==> src/rtl/tx_pkt_pkg.sv <==
// Shared types and constants for the USB transmit packet scheduler.
// Holds the FSM state enum, byte/CRC constants, common PIDs and a bit-reflection helper.
package tx_pkt_pkg;

    typedef enum logic [2:0] {
        ST_IDLE,
        ST_SYNC,
        ST_PID,
        ST_DATA,
        ST_CRC_LO,
        ST_CRC_HI,
        ST_EOP
    } state_t;

    localparam logic [7:0]  SYNC_BYTE  = 8'h80;
    localparam logic [15:0] CRC16_POLY = 16'h8005;
    localparam logic [15:0] CRC16_INIT = 16'hFFFF;

    localparam logic [3:0] PID_ACK   = 4'h2;
    localparam logic [3:0] PID_NAK   = 4'hA;
    localparam logic [3:0] PID_STALL = 4'hE;
    localparam logic [3:0] PID_DATA0 = 4'h3;
    localparam logic [3:0] PID_DATA1 = 4'hB;

    function automatic logic [15:0] reflect16(input logic [15:0] v);
        logic [15:0] r;
        r = '0;
        for (int unsigned i = 0; i < 16; i++) begin
            r[i] = v[15 - i];
        end
        return r;
    endfunction

endpackage

==> src/rtl/usb_crc16.sv <==
// Combinational byte-wide CRC16 step, LSB-first reflected form of the USB polynomial.
// The CRC register itself lives in the scheduler.
module usb_crc16
    import tx_pkt_pkg::*;
(
    input  logic [15:0] crc,
    input  logic [7:0]  data,
    output logic [15:0] crc_next
);

    localparam logic [15:0] POLY_REF = reflect16(CRC16_POLY);

    always_comb begin
        crc_next = crc;
        for (int unsigned i = 0; i < 8; i++) begin
            if (crc_next[0] ^ data[i]) begin
                crc_next = (crc_next >> 1) ^ POLY_REF;
            end else begin
                crc_next = crc_next >> 1;
            end
        end
    end

endmodule

==> src/rtl/tx_pkt_sched.sv <==
// USB transmit packet scheduler: arbitrates handshake/data requests and sequences
// SYNC, PID, payload, CRC16 and EOP towards a byte serializer.
module tx_pkt_sched
    import tx_pkt_pkg::*;
(
    input  logic       clk,
    input  logic       nRST,
    input  logic       hs_req,
    input  logic [3:0] hs_pid,
    output logic       hs_gnt,
    input  logic       dt_req,
    input  logic [3:0] dt_pid,
    input  logic       dt_zlp,
    input  logic [7:0] dt_data,
    input  logic       dt_valid,
    input  logic       dt_last,
    output logic       dt_ready,
    output logic       dt_gnt,
    output logic [7:0] byte_data,
    output logic       byte_load,
    input  logic       byte_busy,
    input  logic       byte_done,
    output logic       eop_req,
    input  logic       eop_done,
    output logic       pkt_done,
    output logic       pkt_src,
    output logic       busy
);

    state_t      state, state_next;
    logic        loaded, loaded_next;
    logic        last_q;
    logic [3:0]  pid_q;
    logic        zlp_q;
    logic [15:0] crc_q, crc_calc;

    logic        grant, grant_src, grant_zlp;
    logic [3:0]  grant_pid;
    logic        payload_xfer;
    logic [7:0]  tx_byte;

    usb_crc16 u_crc (
        .crc      (crc_q),
        .data     (dt_data),
        .crc_next (crc_calc)
    );

    always_comb begin
        case (state)
            ST_SYNC:   tx_byte = SYNC_BYTE;
            ST_PID:    tx_byte = {~pid_q, pid_q};
            ST_DATA:   tx_byte = dt_data;
            ST_CRC_LO: tx_byte = ~crc_q[7:0];
            ST_CRC_HI: tx_byte = ~crc_q[15:8];
            default:   tx_byte = '0;
        endcase
    end

    always_comb begin
        state_next   = state;
        loaded_next  = loaded;
        grant        = 1'b0;
        grant_src    = 1'b0;
        grant_pid    = '0;
        grant_zlp    = 1'b0;
        payload_xfer = 1'b0;
        hs_gnt       = 1'b0;
        dt_gnt       = 1'b0;
        dt_ready     = 1'b0;
        byte_load    = 1'b0;
        eop_req      = 1'b0;
        pkt_done     = 1'b0;

        case (state)
            ST_IDLE: begin
                // Grants are gated by nRST so every output stays low while reset is held.
                if (nRST && hs_req) begin
                    grant      = 1'b1;
                    grant_pid  = hs_pid;
                    hs_gnt     = 1'b1;
                    state_next = ST_SYNC;
                end else if (nRST && dt_req) begin
                    grant      = 1'b1;
                    grant_src  = 1'b1;
                    grant_pid  = dt_pid;
                    grant_zlp  = dt_zlp;
                    dt_gnt     = 1'b1;
                    state_next = ST_SYNC;
                end
            end
            ST_DATA: begin
                dt_ready = !loaded && !byte_busy;
                if (dt_ready && dt_valid) begin
                    payload_xfer = 1'b1;
                    byte_load    = 1'b1;
                    loaded_next  = 1'b1;
                end else if (loaded && byte_done) begin
                    loaded_next = 1'b0;
                    if (last_q) begin
                        state_next = ST_CRC_LO;
                    end
                end
            end
            ST_EOP: begin
                eop_req = 1'b1;
                if (eop_done) begin
                    pkt_done   = 1'b1;
                    state_next = ST_IDLE;
                end
            end
            default: begin
                if (!loaded && !byte_busy) begin
                    byte_load   = 1'b1;
                    loaded_next = 1'b1;
                end else if (loaded && byte_done) begin
                    loaded_next = 1'b0;
                    case (state)
                        ST_SYNC:   state_next = ST_PID;
                        ST_PID:    state_next = !pkt_src ? ST_EOP :
                                                (zlp_q ? ST_CRC_LO : ST_DATA);
                        ST_CRC_LO: state_next = ST_CRC_HI;
                        default:   state_next = ST_EOP;
                    endcase
                end
            end
        endcase

        byte_data = byte_load ? tx_byte : '0;
        busy      = (state != ST_IDLE);
    end

    always_ff @(posedge clk or negedge nRST) begin
        if (!nRST) begin
            state   <= ST_IDLE;
            loaded  <= 1'b0;
            last_q  <= 1'b0;
            pid_q   <= '0;
            zlp_q   <= 1'b0;
            pkt_src <= 1'b0;
            crc_q   <= CRC16_INIT;
        end else begin
            state  <= state_next;
            loaded <= loaded_next;
            if (grant) begin
                pid_q   <= grant_pid;
                zlp_q   <= grant_zlp;
                pkt_src <= grant_src;
                crc_q   <= CRC16_INIT;
            end else if (payload_xfer) begin
                crc_q  <= crc_calc;
                last_q <= dt_last;
            end
        end
    end

endmodule
==> config.mk <==
export PLATFORM = ihp-sg13g2
export DESIGN_NAME = tx_pkt_sched
export DESIGN_NICKNAME = d
export VERILOG_FILES = /design/src/rtl/tx_pkt_pkg.sv /design/src/rtl/usb_crc16.sv /design/src/rtl/tx_pkt_sched.sv
export SDC_FILE = /design/constraint.sdc
export NUM_CORES = 1
export LEC_CHECK = 0
export BUFFER_PORTS_ARGS = -buffer_cell sg13g2_buf_4
export CAP_MARGIN = 20
export CELL_PAD_IN_SITES_DETAIL_PLACEMENT = 0
export CELL_PAD_IN_SITES_GLOBAL_PLACEMENT = 2
export CORE_ASPECT_RATIO = 0.7
export CORE_MARGIN = 24
export CORE_UTILIZATION = 35
export DETAILED_ROUTE_END_ITERATION = 16
export GPL_ROUTABILITY_DRIVEN = 0
export PLACE_DENSITY_LB_ADDON = 0.1
export SYNTH_ARGS = -nofsm -noshare
export SYNTH_HDL_FRONTEND = slang
export SYNTH_SLANG_ARGS = --single-unit
export TNS_END_PERCENT = 100
==> constraint.sdc <==
create_clock -name clk -period 1.4 [get_ports clk]
set_input_delay 0.21 -clock clk [delete_from_list [all_inputs] [get_ports clk]]
set_output_delay 0.21 -clock clk [all_outputs]
set_load 0.01 [all_outputs]
Word-level counts from Yosys, hierarchy flattened
Cells that the tools add are included.
- reduce and logical (&&, ||, !) cells: 14
- multiplexer cells: 49
- bitwise operators: 20
- equal/unequal tests: 12
- operators with widths (cell ; count):
    16-bit 2-to-1 mux ; 10
    8-bit one-hot mux with 5 select lines ; 1
    3-bit 2-to-1 mux ; 10
    2-bit inverter with 3-bit output ; 8
    1-bit 2-to-1 mux ; 20
    3-bit one-hot mux with 3 select lines ; 2
    8-bit inverter ; 2
    4-bit 2-to-1 mux ; 3
    3-bit == test, second input constant ; 3
    8-bit 2-to-1 mux ; 1
    2-bit inequality test, second input constant ; 4
    1-bit XOR ; 8
    7-bit AND reduction ; 1
    3-bit by 2-bit == test with 1-bit output, second input constant ; 2
    3-bit nonzero test ; 2
    1-bit logical AND ; 5
    4-bit by 1-bit inequality test with 1-bit output, second input constant ; 1
    4-bit inverter ; 1
    1-bit one-hot mux with 2 select lines ; 2
    3-bit by 1-bit == test with 1-bit output, second input constant ; 1
    3-bit logical NOT ; 1
    3-bit inequality test, second input constant ; 1
    1-bit logical NOT ; 2
    2-bit AND reduction ; 1
    other kinds (3) ; 3
- register bits after elaboration: 27
- word-level logic and storage cells: 102
- bits of input ports: 26

Depth between registers and ports, before layout
Gate-level depths: netlist of run 1.
- word-level depth: 18
- mapped depth: 9
- gate-level depth less buffers: 6

Cells and area by module
A second synthesis of run 1 with hierarchy kept.
- cell total of the unflattened synthesis: 235
- area total of the unflattened synthesis: 3410.5 µm²
- modules (own cells, without submodules) (module ; cells an instance ; instances ; seq. area each (µm²) ; area each (µm²)):
    tx_pkt_sched ; 207 ; 1 ; 1322.7 ; 3040.3
    usb_crc16 ; 28 ; 1 ; 0.0 ; 370.1

Worst setup path after synthesis of run 1
No wires, ideal clock.
- kind: register to output
- start: register state[0]
- end: output byte_data[7]
- setup slack: 299 ps
- arrival time: 891 ps
- cell stages (with the launch flop): 7
- path through: dfrbpq_1 buf_1 nor2_1 nor2b_1 o21ai_1 buf_1 nor3_1
- word-level cells in the longest chain between the ends: 4
- ends and longest elaborated chain (item ; RTL line ; RTL):
    from (decl) ; tx_pkt_sched.sv:30 ; state_t state, state_next;
    from (signal assigned) ; tx_pkt_sched.sv:142 ; state <= state_next;
    3-bit == test / 3-bit logical NOT (equally long branches) ; tx_pkt_sched.sv:74 ; case (state)
    2-bit OR reduction (no line) ; -- ;
    1-bit one-hot mux with 2 select lines ; tx_pkt_sched.sv:74 ;
    8-bit 2-to-1 mux * ; tx_pkt_sched.sv:128 ; byte_data = byte_load ? tx_byte : '0;
    to (decl) ; tx_pkt_sched.sv:19 ; output logic [7:0] byte_data,
Mark *: on every way between the ends. The rest lies on a longest branch, timed or not.

Worst setup path after layout of run 1
- start: register state[2]
- end: output byte_data[5]
The elaborated chain is that of the path after synthesis.

==> impl_metrics.py, run 1 <==
metrics = {
    "run_status": {
        "status": "finished, final reports clean",
    },
    "global_route": {
        "antenna_found_initial": 0,
        "grt_pass1_wl_mm": 11.1,
        "grt_max_degree": 9,
        "grt_pass1_vias": 1735,
        "gr-total-overflow": 0,
        "grt_usage_pct": 4.79,
    },
    "sta": {
        "rsz0062_at_grt": "yes",
        "fmax_mhz": 763,
        "finalSetupViolCount": 0,
        "setup_slack_ns": 0.0892,
        "holdWs_ns": 0.203,
        "drv_fanout": 0,
        "finalCritPeriodShare_pct": 93.6,
        "drv_slew": 0,
        "finClkSkew_ns": 0.00472,
        "max_slew_margin_pct": 90.6,
        "fin_crit_ns": 1.31,
        "hold_violations": 0,
        "worst_pin_slew_ns": 0.236,
    },
    "route": {
        "viasPerCell": 5.73,
        "drt_first_pass_iters": 4,
        "drc": 0,
        "wire_per_inst_um": 25.6,
        "wl_metal3_mm": 3.62,
        "drt_wl_total_mm": 7.24,
        "metal2_length_mm": 3.61,
        "ant_nets": 0,
        "vias": 1621,
        "drt_iter0_drc": 36,
        "metal4_length_um": 5,
    },
    "power": {
        "ir_drop_mv": 12.1,
        "leakage_nw": 308,
        "power_mw": 3.53,
        "power_density_nw_per_um2": 861,
    },
    "clock_tree": {
        "clock_sinks": 27,
        "root_buffer": "buf_4",
        "clk_pin_slew_worst_paths_ns": 0.05,
        "cts.htree.levels": 2,
        "cts_tree": "built",
        "cts_made_buffers": 5,
        "insertion_delay_ns": 0.20,
        "holdBufCountCts": 0,
        "ctsLongestPathBuffers": 2,
    },
    "logic_synthesis": {
        "synth.net_count": 242,
        "synth_area_leaders": "dfrbpq_1 42%, o21ai_1 8.9%, xnor2_1 7.4%",
        "syn_area_per_cell_sq_um": 14.6,
        "yosys.area.top_type": "dfrbpq_1",
        "synthDistinctLibCells": 27,
        "synth_commonest_cells": "31 x o21ai_1, 27 x dfrbpq_1, 18 x inv_1, 18 x nand2_1, 18 x nand3_1",
        "seq_area_frac_synth_pct": 41.9,
        "synth_flop_cell": "dfrbpq_1",
        "yosysMostFrequentCell": "o21ai_1",
        "synth_top_area_share_pct": 41.9,
        "synthCells": 216,
        "synth-seq-cells": 27,
        "yosysWarnings": 1,
        "synth_area_sq_um": 3160,
    },
    "setup_path": {
        "crit_end": "byte_data[5]",
        "critical_path_class": "reg2out",
        "rr_endpoint": "crc_q[15]",
        "critical_path.max_fanout": 8,
        "cp_slowest_stage_delay_ns": 0.20,
        "reg2reg_from": "crc_q[5]",
        "cp.required_ns": 1.19,
        "crit_top_cell": "nor2b_2",
        "crit_slowest_cell": "dfrbpq_2",
        "reg2reg_slack_ns": 0.17,
        "crit_start": "state[2]",
        "setup.worst_path.start_class": "flip-flop",
        "path_cells": "buf_8 > nor2b_2 > buf_2 > a22oi_1 > a21oi_1 > nor2b_2 > buf_4",
        "rr_worst_depth": 6,
        "critical_path_arrival_ns": 1.10,
        "endpoint_kind": "output pin",
    },
    "flow_run": {
        "max_cap_viol_count": 0,
    },
    "floorplan": {
        "die-width_um": 162,
        "taps": 0,
        "core-area_sq_um": 8560,
        "ios": 42,
        "dieArea_sq_um": 20600,
        "initial_utilization_pct": 36.9,
        "num_rows": 20,
        "die_h_um": 127,
    },
    "layout": {
        "final_util_pct": 47.8,
        "layoutNonFillerInstCount": 283,
        "syn_to_final_growth_pct": 29.6,
        "nNetsFinal": 310,
        "drive_gt1_share_pct": 26.9,
        "antenna_cells": 0,
        "fill_cells": 505,
    },
    "place": {
        "dpl.cell_count": 270,
        "io_buffers": 41,
        "hpwl_mm": 6.04,
        "post-place-ws_ns": 0.138,
    },
    "worst_hold_path": {
        "hp-class": "in2reg",
    },
}
==> metrics by stage <==
step / setup TNS, ns / cell area, sq um
after CTS: 0 / 3960
after global routing: -0.0154 / 4100
after detailed placement: 0 / 3860
after global placement: 0 / 3860
after floorplan: 0 / 3160
final: 0 / 4100
==> how the worst min path moves through the flow <==
stage	startpoint	to	slack (ns)	depth (start not counted)
6_report	dt_zlp	zlp_q	0.20	3
4_1_cts	dt_zlp	zlp_q	0.20	3
2_1_floorplan	pid_q[1]	pid_q[1]	0.26	2
3_5_place_dp	pid_q[1]	pid_q[1]	0.28	2
5_1_grt	dt_zlp	zlp_q	0.19	3
3_3_place_gp	pid_q[3]	pid_q[3]	0.27	2
==> sequential cells by signal, summed over array words and instances (netlist names) <==
name,cells
last_q,1
state,3
pid_q,4
zlp_q,1
crc_q,16
pkt_src,1
loaded,1
==> per-layer routing <==
| layer | up-vias | part of all wire, % | global-route usage (%) |
|---|---|---|---|
| Metal5 | - | 0 | 0 |
| Metal4 | 0 | 0.069 | 0 |
| Metal3 | 3 | 50 | 8.70 |
| Metal2 | 724 | 50 | 10.7 |
| Metal1 | 894 | - | - |
==> area by class of cell <==
cell class | count | area, sq um | area share (%)
Multi-Input combinational cell | 155 | 1630 | 39.9
Inverter | 18 | 99.8 | 2.44
Clock buffer | 5 | 72.6 | 1.77
Timing Repair Buffer | 77 | 954 | 23.3
Sequential cell | 27 | 1330 | 32.4
Clock inverter | 1 | 5.44 | 0.133
==> power breakdown <==
part           switching, mW  internal (mW)
Sequential             0.153           1.44
Clock                  0.172          0.135
Combinational          0.793          0.834
==> cells in the final DEF, fill, tap and decap left out, drive strengths merged <==
master and count:
nor2b 7, nand2b 4, a22oi 12, nor3 6, buf 82, nand2 19, and3 2, and2 1
nand3 18, a221oi 5, a21oi 7, and4 1, dfrbpq 27, nor2 9, xnor2 16, inv 19
o21ai 31, mux2 6, nand3b 1, a21o 2, xor2 6, or2 2
==> critical path, delay by kind of cell (launching register included) <==
family,cells,cell delay (ns)
buffers and inverters,3,0.30
and+or+nand+nor,2,0.26
DFF,1,0.20
AOI/OAI and AO/OA,2,0.14
==> cell families after synthesis <==
family                 count (synthesis)  share of synthesized area, %
AO/OA/AOI/OAI                         57                          18.1
XOR/XNOR                              22                          10.1
buffers and inverters                 34                          7.12
flip-flops                            27                          41.9
multiplexers                           6                          3.50
AND/OR/NAND/NOR                       70                          19.2
==> repair_timing <==
action,CTS,global route
setup endpoints to repair,9,11
gates resized for setup,6,21
setup buffers,1,6
pin swaps,1,3
No activity file was read; power rests on OpenSTA's default activity.
==> run 2, diff against run 1 <==
--- a/config.mk
+++ b/config.mk
@@ -7,7 +7,7 @@
 export LEC_CHECK = 0
 export BUFFER_PORTS_ARGS = -buffer_cell sg13g2_buf_4
 export CAP_MARGIN = 20
-export CELL_PAD_IN_SITES_DETAIL_PLACEMENT = 0
+export CELL_PAD_IN_SITES_DETAIL_PLACEMENT = 2
 export CELL_PAD_IN_SITES_GLOBAL_PLACEMENT = 2
 export CORE_ASPECT_RATIO = 0.7
 export CORE_MARGIN = 24
==> impl_metrics.py, run 2 (synthesis results as in run 1) <==
metrics = {
    "run_status": {
        "status": "finished, final reports clean",
    },
    "route": {
        "wl_metal3_mm": 3.97,
        "viasPerCell": 5.95,
        "drc": 0,
        "metal2_length_mm": 4.54,
        "drt_iter0_drc": 48,
        "ant_nets": 0,
        "vias": 1696,
        "metal4_length_um": 36,
        "wire_per_inst_um": 30.0,
        "drt_wl_total_mm": 8.54,
        "drt_first_pass_iters": 4,
    },
    "global_route": {
        "gr-total-overflow": 0,
        "grt_pass1_vias": 1900,
        "antenna_found_initial": 0,
        "grt_pass1_wl_mm": 12.9,
        "grt_max_degree": 9,
        "grt_usage_pct": 5.63,
    },
    "sta": {
        "drv_slew": 0,
        "rsz0062_at_grt": "yes",
        "hold_violations": 0,
        "finClkSkew_ns": 0.00810,
        "finalSetupViolCount": 0,
        "holdWs_ns": 0.193,
        "worst_pin_slew_ns": 0.259,
        "drv_fanout": 0,
        "fmax_mhz": 741,
        "max_slew_margin_pct": 89.7,
        "fin_crit_ns": 1.35,
        "finalCritPeriodShare_pct": 96.4,
    },
    "layout": {
        "fill_cells": 587,
        "reg_top3": "crc_q (16), pid_q (4), state (3)",
        "final_util_pct": 47.6,
        "nNetsFinal": 312,
        "drive_gt1_share_pct": 27.7,
        "multi_input_area_sq_um": 1650,
        "final_cell_mix": "49 x buf_4, 31 x o21ai_1, 25 x dfrbpq_1, 22 x buf_1, 19 x inv_1",
        "syn_to_final_growth_pct": 28.9,
        "seqCellArea_sq_um": 1330,
        "largest_register_ffs": 16,
        "antenna_cells": 0,
        "regMostFlops": "crc_q",
        "final_common_cell": "buf_4",
        "stdcell_area_sq_um": 4070,
    },
    "setup_path": {
        "cp.required_ns": 1.19,
        "setup.worst_path.start_class": "flip-flop",
        "critical_path.max_fanout": 8,
        "critical_path_arrival_ns": 1.14,
        "critical_path_class": "reg2out",
        "endpoint_kind": "output pin",
    },
    "clock_tree": {
        "cts_made_buffers": 5,
        "clock_sinks": 27,
        "ctsLongestPathBuffers": 2,
        "root_buffer": "buf_4",
        "insertion_delay_ns": 0.20,
        "cts.htree.levels": 2,
        "cts_tree": "built",
        "clk_pin_slew_worst_paths_ns": 0.06,
    },
    "floorplan": {
        "taps": 0,
        "ios": 42,
        "initial_utilization_pct": 36.9,
        "die-width_um": 162,
        "num_rows": 20,
        "dieArea_sq_um": 20600,
        "die_h_um": 127,
        "core-area_sq_um": 8560,
    },
    "place": {
        "hpwl_mm": 6.79,
        "place_area_sq_um": 3860,
        "io_buffers": 41,
    },
    "power": {
        "leakage_nw": 295,
        "ir_drop_mv": 9.49,
        "power_density_nw_per_um2": 869,
    },
    "worst_hold_path": {
        "hp-class": "in2reg",
    },
    "flow_run": {
        "max_cap_viol_count": 0,
    },
}
[run 2: area by class of cell]
type	instances	share of cell area, %
Clock buffer	5	1.78
Clock inverter	1	0.134
Timing Repair Buffer	79	22.5
Inverter	18	2.41
Multi-Input combinational cell	155	40.6
Sequential cell	27	32.6
[run 2: worst max-delay path, stage by stage, from the launching register on]
cell and delay [ns]:
dfrbpq_2 0.24, buf_2 0.14, buf_2 0.13, mux2_1 0.18, a22oi_1 0.10, nor2_2 0.06
buf_4 0.08
[run 2: through the flow]
| step | cells | TNS [ns] | worst slack [ns] | power, mW |
|---|---|---|---|---|
| 2_1_floorplan | 216 | 0 | 0.299 | 2.56 |
| 3_3_place_gp | 270 | 0 | 0.135 | 3.07 |
| 3_5_place_dp | 270 | 0 | 0.104 | 3.10 |
| 4_1_cts | 279 | -0.0125 | -0.0125 | 3.48 |
| 5_1_grt | 285 | -0.262 | -0.0391 | 3.79 |
| 6_report | 285 | 0 | 0.0501 | 3.54 |
[run 2: timing repair]
action,in CTS,in global routing
resized for setup,9,15
setup buffers,3,6
hold buffers,0,0
endpoints found under the setup margin,10,20
pin swaps,1,4
[run 2: path summary, 6_finish.rpt]
check	from	end	slack, ns	cells past startpoint
setup / recovery	state[0]	byte_data[1]	0.05	6
hold / removal	dt_last	last_q	0.19	2
setup reg to reg	state[2]	crc_q[0]	0.10	9
hold reg to reg	pid_q[3]	pid_q[3]	0.29	2
max in group asynchronous	nRST	pid_q[3]	0.64	3
min in group asynchronous	nRST	state[2]	0.37	2
[run 2: layer usage]
layer | vias to the layer above | track usage (%) | part of all wire [%]
Metal5 | - | 0 | 0
Metal2 | 786 | 13.5 | 53
Metal4 | 0 | 0 | 0.42
Metal3 | 8 | 9.52 | 46
Metal1 | 902 | - | -
[run 2: power breakdown]
part	switching, mW	internal [mW]
clock network	0.179	0.135
logic	0.858	0.763
registers	0.169	1.44
total	1.21	2.33
